[config.mk]
export PLATFORM = ihp-sg13g2
export DESIGN_NAME = pipeline_hazard_controller
export DESIGN_NICKNAME = d
export VERILOG_FILES = /design/src/rtl/pipeline_hazard_controller.sv
export SDC_FILE = /design/constraint.sdc
export NUM_CORES = 1
export LEC_CHECK = 0
export BUFFER_PORTS_ARGS = -buffer_cell sg13g2_buf_2
export CAP_MARGIN = 20
export CORE_ASPECT_RATIO = 1.5
export CORE_UTILIZATION = 40
export CTS_BUF_LIST = sg13g2_buf_8
export DETAILED_ROUTE_END_ITERATION = 6
export GPL_ROUTABILITY_DRIVEN = 0
export HOLD_SLACK_MARGIN = 0.12
export RECOVER_POWER = 25
export SLEW_MARGIN = 20
export SYNTH_ARGS = -nofsm -noshare
export SYNTH_HDL_FRONTEND = slang
export SYNTH_SLANG_ARGS = --single-unit
[constraint.sdc]
create_clock -name clk -period 1.58 [get_ports clk]
set_clock_uncertainty 0.05 [all_clocks]
set_input_delay 0.316 -clock clk [delete_from_list [all_inputs] [get_ports clk]]
set_output_delay 0.316 -clock clk [all_outputs]
set_load 0.02 [all_outputs]
[src/rtl/pipeline_hazard_controller.sv]
// Stall/flush sequencer for the 5-stage pipeline: load-use interlock, mispredict flush,
// debug halt/single-step drain FSM and saturating stall/flush performance counters.
module pipeline_hazard_controller #(
  parameter int unsigned DRAIN_CYCLES = 3,
  parameter int unsigned CNT_WIDTH    = 16
) (
  input  logic                 clk,
  input  logic                 reset_n,
  input  logic [4:0]           id_rs1_i,
  input  logic [4:0]           id_rs2_i,
  input  logic                 id_rs1_used_i,
  input  logic                 id_rs2_used_i,
  input  logic [4:0]           ex_rd_i,
  input  logic                 ex_reg_wr_i,
  input  logic                 ex_load_i,
  input  logic                 br_mispredict_i,
  input  logic                 halt_req_i,
  input  logic                 step_i,
  input  logic                 resume_i,
  output logic                 pc_stall_o,
  output logic                 if_id_stall_o,
  output logic                 if_id_flush_o,
  output logic                 id_ex_stall_o,
  output logic                 id_ex_flush_o,
  output logic                 halted_o,
  output logic [CNT_WIDTH-1:0] stall_cnt_o,
  output logic [CNT_WIDTH-1:0] flush_cnt_o
);

  // DRAIN_CYCLES must be at least 1; the drain counter only needs to hold that value.
  localparam int unsigned          DW         = $clog2(DRAIN_CYCLES + 1);
  localparam logic [DW-1:0]        DRAIN_LOAD = DW'(DRAIN_CYCLES);
  localparam logic [CNT_WIDTH-1:0] CNT_MAX    = '1;

  typedef enum logic [1:0] {
    S_RUN    = 2'd0,
    S_DRAIN  = 2'd1,
    S_HALTED = 2'd2,
    S_STEP   = 2'd3
  } state_e;

  state_e                state_q, state_d;
  logic [DW-1:0]         drain_cnt_q, drain_cnt_d;
  logic                  halted_q, halted_d;
  logic [CNT_WIDTH-1:0]  stall_cnt_q, stall_cnt_d;
  logic [CNT_WIDTH-1:0]  flush_cnt_q, flush_cnt_d;

  logic rs1_match;
  logic rs2_match;
  logic hazard;
  logic normal_decode;
  logic stall_event;
  logic hold_all;
  logic flush_all;

  // Load-use hazard: EX holds a load whose destination is read by the ID instruction.
  assign rs1_match     = id_rs1_used_i & (id_rs1_i == ex_rd_i);
  assign rs2_match     = id_rs2_used_i & (id_rs2_i == ex_rd_i);
  assign hazard        = ex_load_i & ex_reg_wr_i & (ex_rd_i != 5'd0) & (rs1_match | rs2_match);
  assign normal_decode = (state_q == S_RUN) || (state_q == S_STEP);
  assign stall_event   = normal_decode & hazard & ~br_mispredict_i;

  // NOTE: every signal written in an always_comb gets a default first, so no path can infer a latch.
  always_comb begin
    hold_all  = 1'b0;
    flush_all = 1'b0;
    unique case (state_q)
      S_RUN, S_STEP: begin
        flush_all = br_mispredict_i;
        hold_all  = stall_event;
      end
      S_DRAIN: begin
        // A redirect already in flight must still complete while draining.
        flush_all = br_mispredict_i;
        hold_all  = ~br_mispredict_i;
      end
      S_HALTED: hold_all = 1'b1;
      default: ;
    endcase
  end

  // Outputs are zero-latency; they are masked while reset is asserted since they are not flops.
  assign pc_stall_o    = hold_all & reset_n;
  assign if_id_stall_o = hold_all & reset_n;
  assign id_ex_stall_o = hold_all & reset_n;
  assign if_id_flush_o = flush_all & reset_n;
  assign id_ex_flush_o = flush_all & reset_n;

  always_comb begin
    state_d     = state_q;
    drain_cnt_d = drain_cnt_q;
    unique case (state_q)
      S_RUN: begin
        if (halt_req_i) begin
          state_d     = S_DRAIN;
          drain_cnt_d = DRAIN_LOAD;
        end
      end
      S_DRAIN: begin
        drain_cnt_d = drain_cnt_q - DW'(1);
        if (drain_cnt_q == DW'(1)) begin
          state_d = S_HALTED;
        end
      end
      S_HALTED: begin
        if (resume_i) begin
          state_d = S_RUN;
        end else if (step_i) begin
          state_d = S_STEP;
        end
      end
      S_STEP: begin
        // A stalled step has not advanced its instruction yet, so it retries.
        if (!stall_event) begin
          state_d     = S_DRAIN;
          drain_cnt_d = DRAIN_LOAD;
        end
      end
      default: state_d = S_RUN;
    endcase
  end

  // halted_o rises one cycle after HALTED is entered and drops on the edge that leaves it.
  assign halted_d = (state_q == S_HALTED) && (state_d == S_HALTED);

  always_comb begin
    stall_cnt_d = stall_cnt_q;
    flush_cnt_d = flush_cnt_q;
    if (stall_event && (stall_cnt_q != CNT_MAX)) begin
      stall_cnt_d = stall_cnt_q + CNT_WIDTH'(1);
    end
    if (br_mispredict_i && (flush_cnt_q != CNT_MAX)) begin
      flush_cnt_d = flush_cnt_q + CNT_WIDTH'(1);
    end
  end

  // NOTE: sequential state uses non-blocking assignments so every flop samples pre-edge values.
  always_ff @(posedge clk or negedge reset_n) begin
    if (!reset_n) begin
      state_q     <= S_RUN;
      drain_cnt_q <= '0;
      halted_q    <= 1'b0;
      stall_cnt_q <= '0;
      flush_cnt_q <= '0;
    end else begin
      state_q     <= state_d;
      drain_cnt_q <= drain_cnt_d;
      halted_q    <= halted_d;
      stall_cnt_q <= stall_cnt_d;
      flush_cnt_q <= flush_cnt_d;
    end
  end

  assign halted_o    = halted_q;
  assign stall_cnt_o = stall_cnt_q;
  assign flush_cnt_o = flush_cnt_q;

endmodule

== Yosys cells after proc, flatten, opt, wreduce, memory -nomap -nowiden ==
Index checks and enable logic that the tools add are counted.

* Word-level logic and storage cells: 51
* Output and inout port bits: 38
* Register bits after elaboration: 37
* Bits of input ports: 25

* Muxes and demuxes: 11
* Add/sub/neg operators: 3
* Bitwise gates (word level): 11
* Reductions and logical operators: 10
* Equality and inequality tests: 11

{| class="wikitable"
|+ Operators with widths
! kind !! count
|-
| $add 16x1->16 const B || 2
|-
| $ne 16x16->1 const B || 2
|-
| $mux 2 || 7
|-
| $eq 5x5->1 || 2
|-
| $and 1x1->1 || 9
|-
| $pmux 2 s4 || 1
|-
| $eq 2x2->1 const B || 3
|-
| $pmux 2 s3 || 1
|-
| $reduce_bool 5->1 || 1
|-
| $eq 2x1->1 const B || 2
|-
| $ne 2x2->1 const B || 2
|-
| $logic_and 1x1->1 || 3
|-
| $pmux 1 s3 || 1
|-
| $reduce_and 3->1 || 1
|-
| $reduce_bool 3->1 || 1
|-
| $reduce_or 3->1 || 1
|-
| $logic_not 2->1 || 1
|-
| $reduce_or 2->1 || 1
|-
| $sub 2x1->2 const B || 1
|-
| $logic_or 1x1->1 || 1
|-
| $mux 1 || 1
|-
| $not 1->1 || 1
|-
| $or 1x1->1 || 1
|}

== Logic depth before layout (Yosys ltp) ==
Gate-level depths: netlist of run 1.

* Depth in word-level cells: 10
* Depth in mapped cells: 8
* Mapped depth without buffers: 5

== Worst setup path before layout of run 1 ==
No wires, ideal clock.

* Kind: input -> output
* From: input ex_rd_i[3]
* To: output if_id_stall_o
* Stages on the path: 8
* Data arrival time: 1346 ps
* Data required time: 1214 ps
* Slack: -132 ps
* Cell sequence: xor2_1 nor4_1 a22oi_1 buf_2 buf_2 nand2b_1 a21oi_1 buf_1

* Word-level cells in the longest chain between the ends: 8
* Elaborated cells between the ends (all ways): 12
* Classes of those cells: 2 x eq/ne; 1 x mux; 8 x bitwise; 1 x reduce/logical

{| class="wikitable"
|+ Ends and longest elaborated chain
! item !! RTL line !! RTL
|-
| start: declaration || 13 || <nowiki>input logic [4:0] ex_rd_i,</nowiki>
|-
| $eq 5x5->1 (on tied branches) || 57, 58 ||
|-
| $and 1x1->1 (on tied branches) || 57, 58 ||
|-
| $or 1x1->1 || 59 || <nowiki>assign hazard = ex_load_i & ex_reg_wr_i & (ex_rd_i != 5'd0) & (rs1_match | rs2_match);</nowiki>
|-
| $and 1x1->1 (*) || 59 ||
|-
| $and 1x1->1 (*) (2 in a row) || 61 || <nowiki>assign stall_event = normal_decode & hazard & ~br_mispredict_i;</nowiki>
|-
| $pmux 1 s3 (*) || 67 || <nowiki>unique case (state_q)</nowiki>
|-
| $and 1x1->1 (*) || n/a ||
|-
| end: declaration || 21 || <nowiki>output logic if_id_stall_o,</nowiki>
|}

Every way passes the cells marked *; elsewhere a longest branch is shown, timed or not.

== Final worst setup path of run 1 ==
* From: input ex_rd_i[1]
* To: output id_ex_stall_o

* Word-level cells in the longest chain between the ends: 8
* Elaborated cells between the ends (all ways): 12
* Classes of those cells: 2 x eq/ne; 1 x mux; 8 x bitwise; 1 x reduce/logical

{| class="wikitable"
|+ Ends and longest elaborated chain
! item !! RTL line !! RTL
|-
| $eq 5x5->1 (on tied branches) || 57, 58 ||
|-
| $and 1x1->1 (on tied branches) || 57, 58 ||
|-
| $or 1x1->1 || 59 ||
|-
| $and 1x1->1 (*) || 59 ||
|-
| $and 1x1->1 (*) (2 in a row) || 61 ||
|-
| $pmux 1 s3 (*) || 67 ||
|-
| $and 1x1->1 (*) || 85 || <nowiki>assign id_ex_stall_o = hold_all & reset_n;</nowiki>
|-
| end: declaration || 23 || <nowiki>output logic id_ex_stall_o,</nowiki>
|}

Marks and branches as above.

==> flow_metrics.env, run 1 <==
export IMPL_hold_path_class="in -> reg"
export IMPL_r2r_start="state_q[0]"
export IMPL_cp_required_ns=1.21
export IMPL_holdWs_ns=0.224
export IMPL_ys_types=29
export IMPL_synth_comb_area_leader="simple AND/OR/NAND/NOR gates"
export IMPL_syn_avg_cell_area_um2=17.6
export IMPL_slowest_stage="nor4_2"
export IMPL_setup_slack_ns=-0.0163
export IMPL_ys_seq_area_share_pct=50.4
export IMPL_failed_checks="negative setup slack"
export IMPL_seqCellArea_um2=1810
export IMPL_hold_viol=0
export IMPL_die_area_um2=17000
export IMPL_grt_pass1_wl_mm=10.5
export IMPL_fin_crit_ns=1.60
export IMPL_powerDensity_nw_per_um2=588
export IMPL_grt_use_total_pct=5.70
export IMPL_pre_cts_ws_ns=0.0244
export IMPL_vdd_ir_drop_max_mv=6.06
export IMPL_switching_share_pct=21.9
export IMPL_fin_crit_sh_pct=101
export IMPL_dr_total_vias=1616
export IMPL_tritoncts="built"
export IMPL_synth_cells=204
export IMPL_grt_max_degree=9
export IMPL_outcome="finished, violations left"
export IMPL_worst_slew_margin_rel_pct=88.3
export IMPL_hold_depth=2
export IMPL_synth_fp_nets=229
export IMPL_drt_iter0_markers=111
export IMPL_cp_max_fo=3
export IMPL_rr_endpoint="stall_cnt_o[3]"
export IMPL_slowest_delay_ns=0.19
export IMPL_synth_xor_area_share_pct=12.5
export IMPL_p_leak_nw=282
export IMPL_pwr_share_clk_pct=25.0
export IMPL_setup_viol=3
export IMPL_n_fill_cell=516
export IMPL_rrSetupSlack_ns=0.18
export IMPL_clock_path_buffers=2
export IMPL_post_dp_hpwl_mm=5.42
export IMPL_grt_overflow=0
export IMPL_rsz0062_at_grt="yes"
export IMPL_pwr_share_comb_pct=17.5
export IMPL_first_global_vias=1644
export IMPL_cts_max_level=3
export IMPL_top_layer="Metal4"
export IMPL_initial_core_util_pct=41.3
export IMPL_clock_fmax_ghz=0.626
export IMPL_port_buffers=62
export IMPL_fin_nets=310
export IMPL_cts_root_buf="buf_8"
export IMPL_dieHeight_um=151
export IMPL_setup_tns_ns=-0.0474
export IMPL_routed_wl_metal4_um=57
export IMPL_max_slew_worst_pin_slew_ns=0.295
export IMPL_antenna_found_initial=0
export IMPL_synth_simple_gate_area_share_pct=23.7
export IMPL_drt_metal2_wl_mm=4.15
export IMPL_crit_path_start_kind="input port"
export IMPL_yosys_mux_area_fraction_pct=2.52
export IMPL_dr_wl_metal3_mm=2.85
export IMPL_cts_clk_slew_worst_paths_ns=0.03
export IMPL_holdBufCountCts=0
export IMPL_ios=63
export IMPL_ys_seq_elements=37
export IMPL_min_from="resume_i"
export IMPL_cts_buffers=9
export IMPL_whs_endpoint="halted_o"
export IMPL_antenna_left=0
export IMPL_seq_power_share_pct=57.4
export IMPL_die_w_um=112
export IMPL_layout_area_overhead_vs_synth_pct=26.8
export IMPL_multiInputGateArea_um2=1630
export IMPL_clock_latency_ns=0.17
export IMPL_clock_sinks=37
export IMPL_post_drt_wl_per_cell_um=24.7
export IMPL_drv_fanout=0
export IMPL_syn_area_um2=3600
export IMPL_power_mw=2.68
export IMPL_n_tap_cell=0
export IMPL_viasPerCell=5.65
export IMPL_rr_worst_depth=8
export IMPL_critPathMostFrequentCell="buf_8"
export IMPL_path_class="in -> out"
export IMPL_synth_compound_area_share_pct=5.69
export IMPL_core_region_area_um2=8710
export IMPL_rows=30
export IMPL_drive_above_1_share_pct=28.7
export IMPL_routed_wl_mm=7.06
export IMPL_layout_commonest_cell="buf_2"
export IMPL_diodes=0
export IMPL_drc=0
export IMPL_crit_path_end_kind="output pin"
export IMPL_drt_first_pass_iters=4
export IMPL_crit_arrival_ns=1.23
export IMPL_layout_common_cells="buf_2, dfrbpq_1, xor2_1"
export IMPL_p_int_mw=2.10
export IMPL_slew_violations=0
export IMPL_yosysWarnings=1
export IMPL_maxCapViolCount=0
export IMPL_p_sw_mw=0.588
export IMPL_crit_chain="buf_8 > xor2_1 > nor4_2 > a22oi_1 > nand2b_2 > a21oi_2 > buf_8"
timing repair:
| item | in CTS | in global routing |
|---|---|---|
| resized for setup | 0 | 12 |
| endpoints found under the setup margin | 0 | 3 |
| setup buffers | 0 | 2 |
flip-flops by register name, indices dropped and copies added, names as in the netlist:
signal and cells:
drain_cnt_q 2, halted_o 1, state_q 2, stall_cnt_o 16, flush_cnt_o 16
Yosys cell counts (all sizes together):
cell type  count  area, µm²
nand2         14        102
a221oi         3       43.5
nand3          8       72.6
and4           4       58.1
xor2          25        363
xnor2          6       87.1
a22oi          2       21.7
nand3b         1       12.7
nand2b         2       18.1
and2           6       54.4
or3            1       12.7
a21oi          9       81.6
nor3          23        238
nor4           3       32.7
and3           2       25.4
dfrbpq        37       1810
buf            8        118
or2            2       18.1
a21o           1       12.7
inv           13       70.8
mux2           5       90.7
o21ai          5       45.4
nand4          8       87.1
nor2b          3       27.2
nor2          13       94.3
power by group through the flow:
stage	clock network (mW)	logic (mW)	registers (mW)
detailed placement	0	0.434	1.55
CTS	0.691	0.436	1.54
global route	0.733	0.519	1.56
floorplan	0	0.276	1.58
global placement	0	0.427	1.55
finish	0.671	0.471	1.54
stage by stage:
stage / cells / cell area (µm²) / utilization (%)
5_1_grt: 286 / 4570 / 52.4
6_report: 286 / 4570 / 52.4
4_1_cts: 284 / 4400 / 50.5
3_5_place_dp: 272 / 4170 / 47.9
2_1_floorplan: 204 / 3620 / -
3_3_place_gp: 272 / 4170 / 47.9
metal layers:
metal   global-route usage, %  vias up
Metal1                      -      893
Metal2                   16.0      705
Metal3                   7.89       18
Metal4                      0        0
Metal5                      0        -
worst max-delay path: cells and delay by family:
family                    cells  cell delay, ns
and+or+nand+nor               2            0.35
AOI/OAI and AO/OA             2            0.27
buffers and inverters         2            0.18
xor gates and xnor gates      1            0.11
worst max path at each step:
stage	depth (start not counted)	slack [ns]	startpoint	endpoint
floorplan	8	-0.02	ex_rd_i[1]	if_id_stall_o
global placement	8	0.06	br_mispredict_i	stall_cnt_o[3]
detailed placement	8	0.02	ex_rd_i[1]	stall_cnt_o[5]
CTS	7	0.03	ex_rd_i[1]	if_id_stall_o
global route	7	-0.09	ex_rd_i[3]	id_ex_stall_o
finish	7	-0.02	ex_rd_i[1]	id_ex_stall_o
layout make-up:
type,instances,area share (%)
Inverter,13,1.55
Clock buffer,9,4.65
Sequential cell,37,39.7
Timing Repair Buffer,78,18.0
Multi-Input combinational cell,146,35.7
Clock inverter,3,0.358
cells by family after synthesis:
logic type | after synthesis
simple gates | 90
flops | 37
xor+xnor | 31
buf+inv | 21
compound gates | 20
mux | 5
Power figures use the tool's default switching activity.
==> run 2: changes to the inputs <==
--- a/config.mk
+++ b/config.mk
@@ -5,12 +5,12 @@
 export SDC_FILE = /design/constraint.sdc
 export NUM_CORES = 1
 export LEC_CHECK = 0
-export BUFFER_PORTS_ARGS = -buffer_cell sg13g2_buf_2
 export CAP_MARGIN = 20
 export CORE_ASPECT_RATIO = 1.5
 export CORE_UTILIZATION = 40
 export CTS_BUF_LIST = sg13g2_buf_8
 export DETAILED_ROUTE_END_ITERATION = 6
+export DONT_BUFFER_PORTS = 1
 export GPL_ROUTABILITY_DRIVEN = 0
 export HOLD_SLACK_MARGIN = 0.12
 export RECOVER_POWER = 25
==> run 2 against run 1 <==
  * The flow now finishes without violations
  * First-iteration DRC count fell by 3.6%
  * Clock-buffer cell count unchanged
  * Clock power up 0.7%
  * Total power down 4.4%
  * Flip-flop and latch count stayed put
  * Combinational power fell by 30%
  * Die area did not move
  * Register-to-register slack gained 0.02 ns
  * Cell count down 21%
  * Critical path type unchanged
  * Critical endpoint is now pc_stall_o
==> flow_metrics.env, run 2 (synthesis results as in run 1) <==
export IMPL_clock_path_buffers=2
export IMPL_routed_wl_metal4_um=129
export IMPL_dieHeight_um=151
export IMPL_setup_slack_ns=0.127
export IMPL_port_buffers=0
export IMPL_worst_slew_margin_rel_pct=88.5
export IMPL_post_dp_hpwl_mm=5.02
export IMPL_drc=0
export IMPL_holdWs_ns=0.150
export IMPL_pre_cts_ws_ns=0.122
export IMPL_post_cts_setup_buffers=0
export IMPL_powerDensity_nw_per_um2=665
export IMPL_maxCapViolCount=0
export IMPL_die_w_um=112
export IMPL_max_slew_worst_pin_slew_ns=0.289
export IMPL_fin_crit_ns=1.45
export IMPL_slowest_delay_ns=0.19
export IMPL_p_sw_mw=0.557
export IMPL_outcome="finished, final reports clean"
export IMPL_crit_path_start_kind="input port"
export IMPL_path_class="in -> out"
export IMPL_drive_above_1_share_pct=6.67
export IMPL_viasPerCell=6.54
export IMPL_layout_common_cells="dfrbpq_1, xor2_1, nor3_1"
export IMPL_vdd_ir_drop_max_mv=3.00
export IMPL_layout_area_overhead_vs_synth_pct=7.11
export IMPL_p_leak_nw=316
export IMPL_drt_first_pass_iters=4
export IMPL_grt_pass1_wl_mm=10.5
export IMPL_cts_root_buf="buf_8"
export IMPL_pwr_share_comb_pct=12.8
export IMPL_hold_path_class="in -> reg"
export IMPL_cts_resized=0
export IMPL_n_fill_cell=548
export IMPL_cp_max_fo=3
export IMPL_crit_path_end_kind="output pin"
export IMPL_setup_viol=0
export IMPL_dp_cells=213
export IMPL_clock_sinks=37
export IMPL_multiInputGateArea_um2=1600
export IMPL_tritoncts="built"
export IMPL_core_region_area_um2=8710
export IMPL_crit_arrival_ns=1.09
export IMPL_antenna_found_initial=0
export IMPL_cts_max_level=3
export IMPL_post_drt_wl_per_cell_um=29.1
export IMPL_grt_max_degree=40
export IMPL_drt_metal2_wl_mm=3.64
export IMPL_die_area_um2=17000
export IMPL_slowest_stage="nor4_1"
export IMPL_seq_power_share_pct=60.8
export IMPL_dr_total_vias=1472
export IMPL_fin_crit_sh_pct=91.9
export IMPL_n_tap_cell=0
export IMPL_drv_fanout=0
export IMPL_pwr_share_clk_pct=26.4
export IMPL_switching_share_pct=21.7
export IMPL_ios=63
export IMPL_antenna_left=0
export IMPL_drt_iter0_markers=107
export IMPL_hold_viol=0
export IMPL_holdBufCountCts=0
export IMPL_initial_core_util_pct=41.3
export IMPL_p_int_mw=2.01
export IMPL_cts_clk_slew_worst_paths_ns=0.03
export IMPL_routed_wl_mm=6.55
export IMPL_rsz0062_at_grt="no"
export IMPL_crit_buf_inv=1
export IMPL_grt_overflow=0
export IMPL_slew_violations=0
export IMPL_setup_tns_ns=0
export IMPL_final_cells=225
export IMPL_grt_use_total_pct=5.87
export IMPL_clock_latency_ns=0.17
export IMPL_fin_nets=249
export IMPL_critPathTopFamily="simple AND/OR/NAND/NOR gates"
export IMPL_final_cell_area_um2=3860
export IMPL_diodes=0
export IMPL_cts_buffers=9
export IMPL_first_global_vias=1536
export IMPL_dr_wl_metal3_mm=2.78
export IMPL_crit_chain="xor2_1 > nor4_1 > a22oi_1 > nand2b_1 > a21oi_2 > buf_8"
export IMPL_dpl_cell_area_um2=3630
export IMPL_clock_fmax_ghz=0.688
export IMPL_layout_commonest_cell="dfrbpq_1"
export IMPL_rows=30
export IMPL_seqCellArea_um2=1810
export IMPL_cp_required_ns=1.21
-- run 2: cell count changes in the layout (fill, tap and decap cells not counted) --
| cell | change |
|---|---|
| nand2b_2 | -1 |
| buf_1 | +2 |
| dfrbpq_1 | +1 |
| buf_2 | -56 |
| dfrbpq_2 | -1 |
| buf_8 | -6 |
| nand2b_1 | +1 |
| nor4_2 | -2 |
| buf_16 | -1 |
| nor4_1 | +2 |
-- run 2: final cells by class --
| cell class | count | share of cell area, % |
|---|---|---|
| Clock inverter | 3 | 0.424 |
| Clock buffer | 9 | 5.51 |
| Sequential cell | 37 | 47.0 |
| Multi-Input combinational cell | 146 | 41.6 |
| Timing Repair Buffer | 17 | 3.62 |
| Inverter | 13 | 1.84 |
-- run 2: power groups by stage --
| stage | Sequential, mW | Combinational (mW) | Clock [mW] |
|---|---|---|---|
| 3_3_place_gp | 1.57 | 0.316 | 0 |
| 5_1_grt | 1.57 | 0.371 | 0.730 |
| 3_5_place_dp | 1.57 | 0.328 | 0 |
| 6_report | 1.56 | 0.329 | 0.676 |
| 2_1_floorplan | 1.58 | 0.276 | 0 |
| 4_1_cts | 1.56 | 0.331 | 0.689 |
-- run 2: worst paths after layout --
check / startpoint / to / slack (ns) / cells past startpoint
max: id_rs1_i[1] / pc_stall_o / 0.13 / 6
min: resume_i / halted_o / 0.15 / 1
max reg2reg: state_q[0] / stall_cnt_o[6] / 0.20 / 7
min reg2reg: flush_cnt_o[7] / flush_cnt_o[7] / 0.30 / 1
max in group asynchronous: reset_n / stall_cnt_o[7] / 1.26 / 0
min in group asynchronous: reset_n / flush_cnt_o[9] / 0.20 / 0
-- run 2: per-layer routing --
layer   global-route usage (%)  share of wire, %  up-vias
Metal1                       -                 -      775
Metal2                    15.9                56      669
Metal3                    8.32                42       28
Metal4                   0.287               2.0        0
Metal5                       0                 0        -
-- run 2: stage by stage --
stage / total power, mW / util [%]
after floorplan: 1.86 / -
after global placement: 1.89 / 41.6
after detailed placement: 1.90 / 41.6
after CTS: 2.58 / 44.3
after global routing: 2.68 / 44.3
final: 2.56 / 44.3
==> run 3: changes to the inputs <==
--- a/config.mk
+++ b/config.mk
@@ -12,6 +12,7 @@
 export DETAILED_ROUTE_END_ITERATION = 6
 export DONT_BUFFER_PORTS = 1
 export GPL_ROUTABILITY_DRIVEN = 0
+export GPL_TIMING_DRIVEN = 0
 export HOLD_SLACK_MARGIN = 0.12
 export RECOVER_POWER = 25
 export SLEW_MARGIN = 20
==> constraint.sdc (replaced) <==
create_clock -name clk -period 1.58 [get_ports clk]
set_clock_uncertainty 0.05 [all_clocks]
set_input_delay 0.316 -clock clk [delete_from_list [all_inputs] [get_ports clk]]
set_output_delay 0.316 -clock clk [all_outputs]
set_load 0.05 [all_outputs]
==> run 3 against run 2 <==
  * The run now ends with negative setup slack unresolved
  * Register-to-register slack got worse by 0.12 ns
  * Cell area rose by 5.5%
  * Non-clock buffer count rose by 8
  * First-iteration DRC count fell by 31%
  * Cell count rose by 3.6%
  * Combinational power rose by 19%
  * Sequential share of layout area fell by 2.0 points
  * Maximum frequency fell by 19%
  * Global-route usage fell by 0.30 points
  * Core utilization rose by 2.4 points
  * Flip-flop and latch count did not move
  * Total power rose by 8.2%
  * Critical path type unchanged
  * Critical endpoint is now if_id_stall_o
==> flow_metrics.env, run 3 (synthesis results as in run 1) <==
export IMPL_crit_arrival_ns=1.44
export IMPL_cts_clk_slew_worst_paths_ns=0.03
export IMPL_max_slew_worst_pin_slew_ns=0.318
export IMPL_pwr_share_clk_pct=24.1
export IMPL_layout_common_cells="dfrbpq_1, xor2_1, nor3_1"
export IMPL_dr_total_vias=1476
export IMPL_cts_buffers=9
export IMPL_routed_wl_mm=6.56
export IMPL_drt_first_pass_iters=4
export IMPL_setup_slack_ns=-0.222
export IMPL_core_region_area_um2=8710
export IMPL_top_layer="Metal4"
export IMPL_grt_use_total_pct=5.57
export IMPL_holdBufCountCts=0
export IMPL_clock_latency_ns=0.17
export IMPL_cp_required_ns=1.21
export IMPL_p_int_mw=2.09
export IMPL_routed_wl_metal4_um=79
export IMPL_setup_viol=3
export IMPL_die_area_um2=17000
export IMPL_dr_wl_metal3_mm=2.63
export IMPL_cts_max_level=3
export IMPL_slowest_delay_ns=0.28
export IMPL_power_mw=2.77
export IMPL_grt_overflow=0
export IMPL_clock_sinks=37
export IMPL_hold_path_class="in -> reg"
export IMPL_slew_violations=0
export IMPL_rr_endpoint="stall_cnt_o[13]"
export IMPL_failed_checks="negative setup slack"
export IMPL_layout_area_overhead_vs_synth_pct=13.0
export IMPL_hold_viol=0
export IMPL_rsz0062_at_grt="yes"
export IMPL_seq_power_share_pct=61.7
export IMPL_vdd_ir_drop_max_mv=6.58
export IMPL_fin_util_pct=46.7
export IMPL_antenna_left=0
export IMPL_post_dp_hpwl_mm=4.98
export IMPL_crit_chain="xor2_1 > nor4_2 > a22oi_1 > buf_4 > buf_16 > nand2b_2 > a21oi_2 > buf_8"
export IMPL_viasPerCell=6.33
export IMPL_r2r_start="stall_cnt_o[3]"
export IMPL_fin_crit_sh_pct=114
export IMPL_post_drt_wl_per_cell_um=28.2
export IMPL_whs_endpoint="halted_o"
export IMPL_min_from="resume_i"
export IMPL_n_tap_cell=0
export IMPL_worst_slew_margin_rel_pct=87.3
export IMPL_first_global_vias=1444
export IMPL_fin_crit_ns=1.80
export IMPL_tritoncts="built"
export IMPL_dieHeight_um=151
export IMPL_cts_root_buf="buf_8"
export IMPL_grt_pass1_wl_mm=9.99
export IMPL_crit_path_end_kind="output pin"
export IMPL_p_leak_nw=310
export IMPL_drt_metal2_wl_mm=3.86
export IMPL_final_cells=233
export IMPL_dp_cells=208
export IMPL_pwr_share_comb_pct=14.1
export IMPL_outcome="finished, violations left"
export IMPL_crit_path_start_kind="input port"
export IMPL_p_sw_mw=0.688
export IMPL_cp_max_fo=5
export IMPL_powerDensity_nw_per_um2=682
export IMPL_antenna_found_initial=0
export IMPL_path_class="in -> out"
export IMPL_setup_tns_ns=-0.494
export IMPL_multiInputGateArea_um2=1620
export IMPL_drc=0
export IMPL_grt_max_degree=40
export IMPL_slowest_stage="a21oi_2"
export IMPL_rows=30
export IMPL_drt_iter0_markers=74
export IMPL_rr_worst_depth=5
export IMPL_n_fill_cell=513
export IMPL_initial_core_util_pct=41.3
export IMPL_dpl_cell_area_um2=3680
export IMPL_diodes=0
export IMPL_layout_commonest_cell="dfrbpq_1"
export IMPL_fin_nets=257
export IMPL_hold_depth=1
export IMPL_drive_above_1_share_pct=15.5
export IMPL_ios=63
export IMPL_final_cell_area_um2=4070
export IMPL_seqCellArea_um2=1830
export IMPL_maxCapViolCount=0
export IMPL_switching_share_pct=24.8
export IMPL_port_buffers=0
export IMPL_rrSetupSlack_ns=0.08
export IMPL_clock_path_buffers=2
export IMPL_die_w_um=112
export IMPL_drv_fanout=0
export IMPL_clock_fmax_ghz=0.555
run 3: power by group through the flow:
stage / Sequential (mW) / Combinational, mW / Clock [mW]
3_5_place_dp: 1.72 / 0.365 / 0
2_1_floorplan: 1.68 / 0.317 / 0
3_3_place_gp: 1.71 / 0.349 / 0
6_report: 1.71 / 0.392 / 0.669
5_1_grt: 1.73 / 0.424 / 0.728
4_1_cts: 1.71 / 0.386 / 0.688
run 3: routing by layer:
metal	vias to the layer above	track usage, %
Metal4	0	0
Metal1	791	-
Metal2	667	15.5
Metal5	-	0
Metal3	18	7.76
run 3: cell type report:
type | instances | share of cell area, %
Timing Repair Buffer | 19 | 5.18
Inverter | 13 | 1.74
Clock buffer | 9 | 5.22
Sequential cell | 37 | 45.0
Buffer | 6 | 2.54
Clock inverter | 3 | 0.402
Multi-Input combinational cell | 146 | 39.9
run 3: critical path: cells and delay by family:
kind / cells / cell delay, ns
buffers and inverters: 3 / 0.35
xor gates and xnor gates: 1 / 0.10
and+or+nand+nor: 2 / 0.28
AOI/OAI and AO/OA: 2 / 0.39
run 3: worst max path at each step:
stage / from / end / cells past startpoint
after global routing: ex_rd_i[1] / if_id_stall_o / 8
after CTS: state_q[1] / if_id_stall_o / 8
final: ex_rd_i[1] / if_id_stall_o / 8
after floorplan: ex_rd_i[1] / if_id_stall_o / 8
after global placement: ex_rd_i[1] / if_id_stall_o / 8
after detailed placement: ex_rd_i[1] / if_id_stall_o / 9
run 3: timing repair:
action                                  CTS  global route
setup buffers                             8             8
pin swaps                                 6             6
endpoints found under the setup margin   12            17
resized for setup                        19             8
cloned                                    0             0
run 3: metrics by stage:
stage	hold WS, ns	worst slack, ns
finish	0.152	-0.222
global route	0.133	-0.302
CTS	0.142	-0.296
detailed placement	0.312	-0.551
global placement	0.305	-0.372
floorplan	0.285	-0.178
